## config.mk

```make
export PLATFORM = asap7
export DESIGN_NAME = reservation_station_ooo
export DESIGN_NICKNAME = d
export VERILOG_FILES = /design/src/rtl/reservation_station_ooo.sv
export SDC_FILE = /design/constraint.sdc
export NUM_CORES = 2
export LEC_CHECK = 0
export BUFFER_PORTS_ARGS = -buffer_cell BUFx2_ASAP7_75t_R
export CORE_MARGIN = 1.5
export CORE_UTILIZATION = 50
export CORNER = BC
export CTS_CLUSTER_DIAMETER = 40
export DETAILED_ROUTE_END_ITERATION = 10
export MAX_ROUTING_LAYER = M5
export PLACE_DENSITY = 0.7
export SLEW_MARGIN = 20
export SYNTH_ARGS = -nofsm -noshare
export SYNTH_HDL_FRONTEND = slang
export SYNTH_SLANG_ARGS = --single-unit
```

## constraint.sdc

```tcl
# times in ps, capacitances in fF
create_clock -name clk -period 820 [get_ports clk]
set_input_delay 164 -clock clk [delete_from_list [all_inputs] [get_ports clk]]
set_output_delay 164 -clock clk [all_outputs]
set_load 2 [all_outputs]
```

## src/rtl/reservation_station_ooo.sv

```systemverilog
// -----------------------------------------------------------------------------
// reservation_station_ooo
//
// Tag-based reservation station for one functional-unit class. It holds up to
// DEPTH dispatched instructions. Each source operand wakes independently when
// the CDB broadcasts the producing ROB tag. Each cycle the oldest entry with
// both operands ready is offered to the functional unit through a valid/ready
// handshake.
//
// Ports
//   clk, rst             clock, synchronous active-high reset
//   flush                discards every entry at the next edge
//   disp_*               dispatch request, ROB tag, payload and source operands
//                        (disp_ready = at least one free entry)
//   cdb_*                result broadcast (tag + value) used for wakeup
//   iss_*                issue candidate towards the FU (iss_ready = accept)
//   free_count           number of free entries (registered)
//
// Ages form a dense permutation 0..valid_count-1, where 0 is the oldest entry.
// A new entry takes the age equal to the number of entries that remain after
// any issue in the same cycle. An issue decrements every younger age by one.
// -----------------------------------------------------------------------------
module reservation_station_ooo #(
    parameter int DEPTH     = 8,
    parameter int ROB_IDX_W = 5,
    parameter int DATA_W    = 32,
    parameter int PAYLOAD_W = 64
) (
    input  logic                       clk,
    input  logic                       rst,
    input  logic                       flush,
    input  logic                       disp_valid,
    output logic                       disp_ready,
    input  logic [PAYLOAD_W-1:0]       disp_payload,
    input  logic [ROB_IDX_W-1:0]       disp_rob_idx,
    input  logic                       disp_rs1_ready,
    input  logic [ROB_IDX_W-1:0]       disp_rs1_tag,
    input  logic [DATA_W-1:0]          disp_rs1_data,
    input  logic                       disp_rs2_ready,
    input  logic [ROB_IDX_W-1:0]       disp_rs2_tag,
    input  logic [DATA_W-1:0]          disp_rs2_data,
    input  logic                       cdb_valid,
    input  logic [ROB_IDX_W-1:0]       cdb_rob_idx,
    input  logic [DATA_W-1:0]          cdb_data,
    output logic                       iss_valid,
    input  logic                       iss_ready,
    output logic [PAYLOAD_W-1:0]       iss_payload,
    output logic [ROB_IDX_W-1:0]       iss_rob_idx,
    output logic [DATA_W-1:0]          iss_rs1_data,
    output logic [DATA_W-1:0]          iss_rs2_data,
    output logic [$clog2(DEPTH+1)-1:0] free_count
);

    localparam int IDX_W = (DEPTH > 1) ? $clog2(DEPTH) : 1;
    localparam int CNT_W = $clog2(DEPTH + 1);

    // Entry storage
    logic [DEPTH-1:0]     valid_r;
    logic [PAYLOAD_W-1:0] payload_r  [DEPTH];
    logic [ROB_IDX_W-1:0] rob_idx_r  [DEPTH];
    logic [DEPTH-1:0]     rs1_rdy_r;
    logic [ROB_IDX_W-1:0] rs1_tag_r  [DEPTH];
    logic [DATA_W-1:0]    rs1_data_r [DEPTH];
    logic [DEPTH-1:0]     rs2_rdy_r;
    logic [ROB_IDX_W-1:0] rs2_tag_r  [DEPTH];
    logic [DATA_W-1:0]    rs2_data_r [DEPTH];
    logic [IDX_W-1:0]     age_r      [DEPTH];
    logic [CNT_W-1:0]     free_count_r;

    // Select / allocation / control signals
    logic                 sel_found_s;
    logic [IDX_W-1:0]     sel_idx_s;
    logic [IDX_W-1:0]     sel_age_s;
    logic                 free_found_s;
    logic [IDX_W-1:0]     free_idx_s;
    logic                 issue_fire_s;
    logic                 disp_fire_s;
    logic [CNT_W-1:0]     valid_cnt_s;
    logic [CNT_W-1:0]     keep_cnt_s;
    logic [CNT_W-1:0]     free_next_s;
    logic [IDX_W-1:0]     disp_age_s;
    logic                 disp_rs1_hit_s;
    logic                 disp_rs2_hit_s;
    logic [DATA_W-1:0]    disp_rs1_val_s;
    logic [DATA_W-1:0]    disp_rs2_val_s;

    // Population count of the valid vector
    function automatic logic [CNT_W-1:0] count_ones(input logic [DEPTH-1:0] vec);
        logic [CNT_W-1:0] acc;
        acc = '0;
        for (int i = 0; i < DEPTH; i++) begin
            acc = acc + CNT_W'(vec[i]);
        end
        return acc;
    endfunction

    // Oldest-ready select: the ready entry with the smallest age wins
    always_comb begin
        sel_found_s = 1'b0;
        sel_idx_s   = '0;
        sel_age_s   = '0;
        for (int i = 0; i < DEPTH; i++) begin
            if (valid_r[i] && rs1_rdy_r[i] && rs2_rdy_r[i] &&
                (!sel_found_s || (age_r[i] < sel_age_s))) begin
                sel_found_s = 1'b1;
                sel_idx_s   = IDX_W'(i);
                sel_age_s   = age_r[i];
            end else begin
                sel_found_s = sel_found_s;
            end
        end
    end

    // Allocation: lowest-index free entry
    always_comb begin
        free_found_s = 1'b0;
        free_idx_s   = '0;
        for (int i = 0; i < DEPTH; i++) begin
            if (!valid_r[i] && !free_found_s) begin
                free_found_s = 1'b1;
                free_idx_s   = IDX_W'(i);
            end else begin
                free_found_s = free_found_s;
            end
        end
    end

    // Dispatch-time CDB bypass, so a producer broadcasting this cycle is not missed
    always_comb begin
        disp_rs1_hit_s = !disp_rs1_ready && cdb_valid && (cdb_rob_idx == disp_rs1_tag);
        disp_rs2_hit_s = !disp_rs2_ready && cdb_valid && (cdb_rob_idx == disp_rs2_tag);
        if (disp_rs1_hit_s) begin
            disp_rs1_val_s = cdb_data;
        end else begin
            disp_rs1_val_s = disp_rs1_data;
        end
        if (disp_rs2_hit_s) begin
            disp_rs2_val_s = cdb_data;
        end else begin
            disp_rs2_val_s = disp_rs2_data;
        end
    end

    // Handshake and occupancy bookkeeping. A slot freed by issue is only
    // counted from the next cycle, so a full station cannot accept a dispatch
    // in the same cycle as an issue.
    always_comb begin
        issue_fire_s = sel_found_s & iss_ready;
        disp_fire_s  = disp_valid & disp_ready & ~flush;
        valid_cnt_s  = count_ones(valid_r);
        keep_cnt_s   = valid_cnt_s - CNT_W'(issue_fire_s);
        free_next_s  = CNT_W'(DEPTH) - keep_cnt_s - CNT_W'(disp_fire_s);
        disp_age_s   = keep_cnt_s[IDX_W-1:0];
    end

    // Issue port: present the selected entry, zeros when nothing is ready
    always_comb begin
        if (sel_found_s) begin
            iss_valid    = 1'b1;
            iss_payload  = payload_r[sel_idx_s];
            iss_rob_idx  = rob_idx_r[sel_idx_s];
            iss_rs1_data = rs1_data_r[sel_idx_s];
            iss_rs2_data = rs2_data_r[sel_idx_s];
        end else begin
            iss_valid    = 1'b0;
            iss_payload  = '0;
            iss_rob_idx  = '0;
            iss_rs1_data = '0;
            iss_rs2_data = '0;
        end
    end

    assign free_count = free_count_r;
    assign disp_ready = (free_count_r != '0);

    // Entry state update: wakeup, age compaction, issue invalidate, dispatch write
    always_ff @(posedge clk) begin
        if (rst || flush) begin
            valid_r      <= '0;
            rs1_rdy_r    <= '0;
            rs2_rdy_r    <= '0;
            free_count_r <= CNT_W'(DEPTH);
            for (int i = 0; i < DEPTH; i++) begin
                payload_r[i]  <= '0;
                rob_idx_r[i]  <= '0;
                rs1_tag_r[i]  <= '0;
                rs1_data_r[i] <= '0;
                rs2_tag_r[i]  <= '0;
                rs2_data_r[i] <= '0;
                age_r[i]      <= '0;
            end
        end else begin
            for (int i = 0; i < DEPTH; i++) begin
                if (valid_r[i] && !rs1_rdy_r[i] && cdb_valid && (rs1_tag_r[i] == cdb_rob_idx)) begin
                    rs1_rdy_r[i]  <= 1'b1;
                    rs1_data_r[i] <= cdb_data;
                end
                if (valid_r[i] && !rs2_rdy_r[i] && cdb_valid && (rs2_tag_r[i] == cdb_rob_idx)) begin
                    rs2_rdy_r[i]  <= 1'b1;
                    rs2_data_r[i] <= cdb_data;
                end
                if (issue_fire_s && valid_r[i] && (age_r[i] > sel_age_s)) begin
                    age_r[i] <= age_r[i] - IDX_W'(1'b1);
                end
            end
            if (issue_fire_s) begin
                valid_r[sel_idx_s] <= 1'b0;
            end
            // The allocated slot is currently invalid, so it never collides
            // with the issue slot or with the wakeup/age updates above.
            if (disp_fire_s && free_found_s) begin
                valid_r[free_idx_s]    <= 1'b1;
                payload_r[free_idx_s]  <= disp_payload;
                rob_idx_r[free_idx_s]  <= disp_rob_idx;
                rs1_rdy_r[free_idx_s]  <= disp_rs1_ready | disp_rs1_hit_s;
                rs1_tag_r[free_idx_s]  <= disp_rs1_tag;
                rs1_data_r[free_idx_s] <= disp_rs1_val_s;
                rs2_rdy_r[free_idx_s]  <= disp_rs2_ready | disp_rs2_hit_s;
                rs2_tag_r[free_idx_s]  <= disp_rs2_tag;
                rs2_data_r[free_idx_s] <= disp_rs2_val_s;
                age_r[free_idx_s]      <= disp_age_s;
            end
            free_count_r <= free_next_s;
        end
    end

endmodule
```

### Word-level counts from Yosys, hierarchy flattened

Memory sizes are Yosys's and may differ from the RTL's.
Cells that the tools add are included.

* register bits: 28
* memory bits (writable): 1168
* input port bits: 188
* logic and storage cells: 452
* memories: 7

* add/sub/neg operators: 18
* magnitude comparators: 19
* equal/unequal tests: 18
* mux-type cells: 201
* bitwise gates (word level): 33
* reductions and logical operators: 152

Memories
* payload_r: words 8, bits a word 64, rd ports 1, clocked after Yosys merged registers in 0, wr ports 8, RTL line 59 `logic [PAYLOAD_W-1:0] payload_r [DEPTH];`
* rs1_data_r: words 8, bits a word 32, rd ports 1, clocked after Yosys merged registers in 0, wr ports 9, RTL line 63 `logic [DATA_W-1:0] rs1_data_r [DEPTH];`
* rs2_data_r: words 8, bits a word 32, rd ports 1, clocked after Yosys merged registers in 0, wr ports 9, RTL line 66 `logic [DATA_W-1:0] rs2_data_r [DEPTH];`
* rob_idx_r: words 8, bits a word 5, rd ports 1, clocked after Yosys merged registers in 0, wr ports 8, RTL line 60 `logic [ROB_IDX_W-1:0] rob_idx_r [DEPTH];`
* rs1_tag_r: words 8, bits a word 5, rd ports 8, clocked after Yosys merged registers in 0, wr ports 8, RTL line 62 `logic [ROB_IDX_W-1:0] rs1_tag_r [DEPTH];`
* rs2_tag_r: words 8, bits a word 5, rd ports 8, clocked after Yosys merged registers in 0, wr ports 8, RTL line 65 `logic [ROB_IDX_W-1:0] rs2_tag_r [DEPTH];`
* 1 more memories

Operators by type and width (count)
* 32-bit 2-to-1 mux: 20
* 1-bit 2-to-1 mux: 134
* 64-bit 2-to-1 mux: 2
* 1-bit logical AND: 101
* 3-bit 2-to-1 mux: 32
* 5-bit == test: 18
* 64-bit OR reduction: 1
* 8-bit 2-to-1 mux: 5
* 1-bit logical NOT: 38
* 1-bit OR: 26
* 3-bit greater-than comparator: 8
* 3-bit by 1-bit subtractor with 3-bit output, second input constant: 8
* 3-bit < comparator: 7
* 5-bit 2-to-1 mux: 4
* 4-bit by 1-bit adder with 4-bit output: 4
* 8-bit bitwise mux: 2
* 5-bit OR reduction: 3
* 8-bit AND: 1
* 1-bit logical OR: 8
* 3-bit by 4-bit < comparator with 1-bit output, second input constant: 2
* 8-bit inverter: 1
* 8-bit OR: 1
* 4-bit by 1-bit subtractor with 4-bit output: 2
* 1-bit demux with 3-bit select: 2
* other kinds (8): 11

### Logic depth before layout (Yosys ltp)

* depth in word-level cells: 41
* gate-level depth with buffers: 31
* mapped depth without buffers: 23

### Worst setup path after synthesis

Ideal clock, no wire load.

* path kind: register to output
* start point: register rs2_rdy_r[0]
* end point: output iss_rs2_data[10]
* arrival time: 654.4 ps
* slack: 1.6 ps
* stages on the path, launching flop included: 29
* buffers on the path: 5
* cell sequence: DFFHQNx1 > OR3x1 > OA21x2 > OR5x1 > AND4x1 > OA31x2 > OAI21x1 > AO21x1 > AND3x1 > AO211x2 > AO32x2 > AOI211x1 > AND2x2 > AO221x1 > AO32x1 > BUFx3 > AO221x1 > AO21x2 > AO32x2 > AO211x2 > AO221x1 > BUFx3 > BUFx12f > BUFx12f > BUFx6f > NAND2x1 > OA211x2 > OR3x1 > AND3x2

* word-level cells in the longest chain between the ends: 32

Ends and longest elaborated chain
* start: declaration: RTL line 64 `logic [DEPTH-1:0] rs2_rdy_r;`
* start signal: indexed assignment: RTL line 218 `rs2_rdy_r[free_idx_s] <= disp_rs2_ready | disp_rs2_hit_s;`
* 1-bit logical AND (*): RTL line 103 `if (valid_r[i] && rs1_rdy_r[i] && rs2_rdy_r[i] &&`
* 3-bit 2-to-1 mux / 1-bit 2-to-1 mux (equally long branches): RTL line 103
* 3-bit < comparator / 1-bit logical NOT (equally long branches): RTL line 104 `(!sel_found_s || (age_r[i] < sel_age_s))) begin`
* 1-bit logical OR: RTL line 104
* 1-bit logical AND: RTL line 103
* 3-bit 2-to-1 mux / 1-bit 2-to-1 mux (equally long branches): RTL line 103
* 3-bit < comparator / 1-bit logical NOT (equally long branches): RTL line 104
* 1-bit logical OR: RTL line 104
* [16 not listed]
* 1-bit logical AND: RTL line 103
* 3-bit 2-to-1 mux / 1-bit 2-to-1 mux (equally long branches): RTL line 103
* 3-bit < comparator / 1-bit logical NOT (equally long branches): RTL line 104
* 1-bit logical OR: RTL line 104
* 1-bit logical AND: RTL line 103
* 3-bit 2-to-1 mux: RTL line 103
* memory read 8 x 32 bit
* 32-bit 2-to-1 mux (*): RTL line 158 `if (sel_found_s) begin`
* end: declaration: RTL line 50 `output logic [DATA_W-1:0] iss_rs2_data,`

Every way passes the cells marked *; elsewhere a longest branch is shown, timed or not.

==> qor_table.md <==
| Group | Result | Value |
|---|---|---|
| logic synthesis | Number of synthesized register bits | 1,196 |
| floorplan | Std cell rows | 158 |
| power and ir drop | Highest ir drop seen on vdd | 3.646 mV |
| power and ir drop | Sequential fraction of design power | 0.476 |
| setup path | Reg-to-reg setup timing slack | 147 ps |
| logic synthesis | Synthesized-area fraction occupied by xor and xnor cells | 0.01719 |
| power and ir drop | Internal power of the cells | 3.694 mW |
| detailed routing | Antenna viol nets, final | 0 |
| setup path | Critical path data arrival time | 760 ps |
| logic synthesis | Main combinational cell family by area after synthesis | compound AO/OA/AOI/OAI gates |
| power and ir drop | Areal power density over the cells | 4896 nW/µm² |
| sta | Share of the clock period used by the worst path after layout | 1.126 |
| detailed routing | Post-detailed-route via-to-cell ratio | 9.420 |
| cts | Bufs on Longest Clock Path | 3 |
| floorplan | Io pins | 327 |
| logic synthesis | Post-synthesis sequential area ratio | 0.3775 |
| floorplan | Die footprint | 2115 µm² |
| cts | Total clock sinks | 1,196 |
| cts | CTS tree | done |
| floorplan | Die width | 45.99 µm |
| grt | Vias in the first global route | 62,400 |
| logic synthesis | Main synth FF type | DFFHQNx1 |
| place | Placed Area | 921.2 µm² |
| hold path | Worst Hold Class | reg -> reg |
| detailed routing | Sum of M4 wire segment lengths after detailed routing | 4.220 mm |
| cts | Clock root buffer | BUFx16f |
| logic synthesis | Complex-gate fraction of the synthesized area | 0.3311 |
| setup path | Top fanout value on the critical path | 24 |
| layout | Final layout net count | 7,569 |
| layout | Area of all placed cells without fillers | 977.7 µm² |
| cts | CTS buffer count | 66 |
| cts | Hold buffers post-CTS | 0 |
| sta | Fin Clk Skew | 10.31 ps |
| logic synthesis | Cells taking the most area after synthesis | DFFHQNx1 (38%), OA211x2 (9.3%), OA21x2 (8.1%) |
| logic synthesis | Gate Count Post-Synth | 7,447 |
| setup path | Critical path startpoint category | flip-flop |
| detailed routing | M2 routed wirelength after detailed routing | 9.051 mm |
| logic synthesis | Yosys cell types | 43 |
| logic synthesis | Top cell type by total area after synthesis | DFFHQNx1 |
| power and ir drop | Net switching component of the power | 1.092 mW |
| grt | Largest net degree at the start of global routing | 206 |
| power and ir drop | Leakage dissipation | 711.2 nW |
| detailed routing | Routed WL per cell | 3.484 µm |
| layout | Most used cells in the layout excluding fill and tap cells | DFFHQNx1 (1,196), INVx1 (1,071), OA211x2 (738), OA21x2 (737), NAND2x1 (695) |
| detailed routing | Remaining DRCs | 0 |
| cts | Clock latency at the later pin of the worst-skew pair | 79 ps |
| detailed routing | Vias | 73,690 |
| logic synthesis | Share of synthesized cell area in full adder, half adder and majority cells | 0.0008837 |
| sta | RSZ-0062 raised after global routing | true |
| layout | Share of layout cells above drive strength 1 | 0.3518 |
| power and ir drop | Overall power consumption | 4.786 mW |
| logic synthesis | Post-synthesis share of cell area spent on and, or, nand and nor gates | 0.1517 |
| logic synthesis | Top-area cell type share of the netlist area | 0.3775 |
| place | Port Buffers | 326 |
| layout | Number of antenna diodes | 0 |
| sta | Tightest slew margin relative to the limit | 0.2011 |
| run status | Violations in the final reports | setup timing |
| setup path | Data required time of the worst path | 656 ps |
| setup path | Category of the worst setup path capture point | primary output |
| grt | Global routing usage summed across all routing layers | 0.1906 |
| floorplan | Height of the chip | 45.99 µm |
| grt | Leftover overflow at the end of global routing | 0 |
| setup path | Cell with the largest stage delay on the worst path | DFFHQNx1 |
| logic synthesis | Average cell area after synthesis | 0.1241 µm² |
| logic synthesis | Synthesized net count | 7,639 |
| sta | Tightest Pin Transition | 255.7 ps |
| grt | Global-route wire length before repair | 38.59 mm |
| power and ir drop | Portion of total power attributed to the clock network | 0.436 |
| place | Dpl cells | 7,644 |
| place | HPWL after detailed placement | 15.27 mm |
| detailed routing | Final wirelength | 27.25 mm |
| logic synthesis | Cell Area, Synth | 923.9 µm² |
| setup path | Setup CP Type | reg -> out |
| logic synthesis | Yosys warns | 1 |
| detailed routing | Sum of M3 wire segment lengths after detailed routing | 13.16 mm |
| floorplan | Initial standard-cell utilization of the core | 0.5045 |
| sta | Final period demand of the worst path | 923.7 ps |
| detailed routing | Initial drt markers | 2,036 |
| sta | Count of final hold-check violations | 0 |
| layout | Area growth from synthesis to layout | 5.825% |
| layout | Count of non-filler cells in the finished layout | 7,823 |
| setup path | Slowest Stage Delay on Critical Path | 47 ps |
| run status | Result of the run | finished with violations |
| power and ir drop | Part of the total power dissipated in combinational logic | 0.088 |
| cts | Deepest level of the CTS H-tree | 3 |
| logic synthesis | Share of async-settable or async-resettable flops after synthesis | 0 |
| job | Number of max-capacitance violations reported | 0 |
| cts | Reg clk slew, reported paths | 16 ps |
| floorplan | Core Region | 1831 µm² |
| power and ir drop | Switching share of power | 0.2282 |
| sta | Final Max Tran Viols | 0 |
| place | Global placement routability congestion | 0.6567 |
| detailed routing | Number of detailed-route iterations in the first pass | 5 |
| sta | Final Worst Setup Slack | -103.7 ps |
| sta | Number of failing setup endpoints in the final timing report | 133 |
| layout | Most common cell after layout, fill and taps aside | DFFHQNx1 |
| sta | Max Clk Rate | 1.083 GHz |
## area by class of cell
| class | count | area [µm²] |
|---|---|---|
| inverters | 1075 | 47.08 |
| well taps | 396 | 11.55 |
| clock inverters | 16 | 3.062 |
| multi-input cells | 4412 | 464.3 |
| repair buffers | 626 | 69.07 |
| fillers | 9126 | 853.7 |
| clock buffers | 102 | 33.94 |
| flip-flops and latches | 1196 | 348.8 |
## path summary, 6_finish.rpt
kind,from,endpoint,cells after the start
hold reg to reg,payload_r[4][57],payload_r[4][57],2
setup reg to reg,age_r[1][1],age_r[0][2],26
setup / recovery,age_r[1][1],iss_rs2_data[1],28
hold / removal,payload_r[4][57],payload_r[4][57],2
## kinds of logic (layout without fill, tap and decap cells)
| group | Yosys count | after routing |
|---|---|---|
| simple gates | 1575 | 1575 |
| fa+ha+maj | 4 | 4 |
| buf+inv | 1839 | 1819 |
| compound gates | 2734 | 2734 |
| xor+xnor | 99 | 99 |
| flops | 1196 | 1196 |
## power groups by stage
stage                     combinational, mW  sequential [mW]  clock (mW)
after floorplan                       0.338             2.35           0
after global placement                0.406             2.35           0
after detailed placement              0.408             2.35           0
after CTS                             0.410             2.28        2.09
after global routing                  0.430             2.28        2.15
final                                 0.419             2.28        2.09
## through the flow
stage	worst slack [ps]	util	hold WS, ps	TNS [ps]
global placement	-12.41	0.5030	42.94	-909.4
CTS	-101.2	0.5309	43.81	-12755
global route	-116.5	0.5339	44.19	-14681
detailed placement	-18.33	0.5030	43.05	-1688
floorplan	1.644	-	42.07	0
finish	-103.7	0.5339	43.55	-12618
## sequential cells by signal (all words and copies together) (netlist names), 24 cells and up
register / flops
rs1_tag_r: 40
payload_r: 512
rs2_tag_r: 40
rs1_data_r: 256
rs2_data_r: 256
age_r: 24
rob_idx_r: 40
## timing repair
action	CTS	global route
cloned	26	3
endpoints found under the setup margin	133	133
gates resized for setup	220	59
setup buffers	16	11
pin swaps	21	30
## critical path, delay by kind of cell (launching register included)
kind,cells,cell delay (ps)
and+or+nand+nor,7,161
DFF,1,47
AOI/OAI and AO/OA,15,339
buffers and inverters,6,114
## Yosys cell counts, types with 11 or more instances
cell type / instances
BUFx2: 678
NAND2x1: 705
NOR2x1: 59
OR3x1: 372
OA211x2: 738
AOI21x1: 12
BUFx3: 30
AO32x1: 336
XNOR2x2: 73
AND3x1: 152
DFFHQNx1: 1196
AO21x1: 465
OR5x1: 14
OR2x2: 26
OAI21x1: 14
OA21x2: 737
AOI211x1: 14
XOR2x2: 26
AO221x1: 133
OR4x1: 31
AND2x2: 133
INVx1: 1075
BUFx12f: 44
AND4x1: 12
AND3x2: 60
AO22x1: 238
BUFx6f: 11
## per-layer routing
layer  track usage  up-vias  share of wire
M1               -    25870              -
M2          0.3377    40370           0.33
M3          0.3017     6787           0.48
M4         0.04717      665           0.15
M5         0.02586        0          0.030
M6               -        0              0
M7               -        -              0
(Power assumes the default switching activity.)
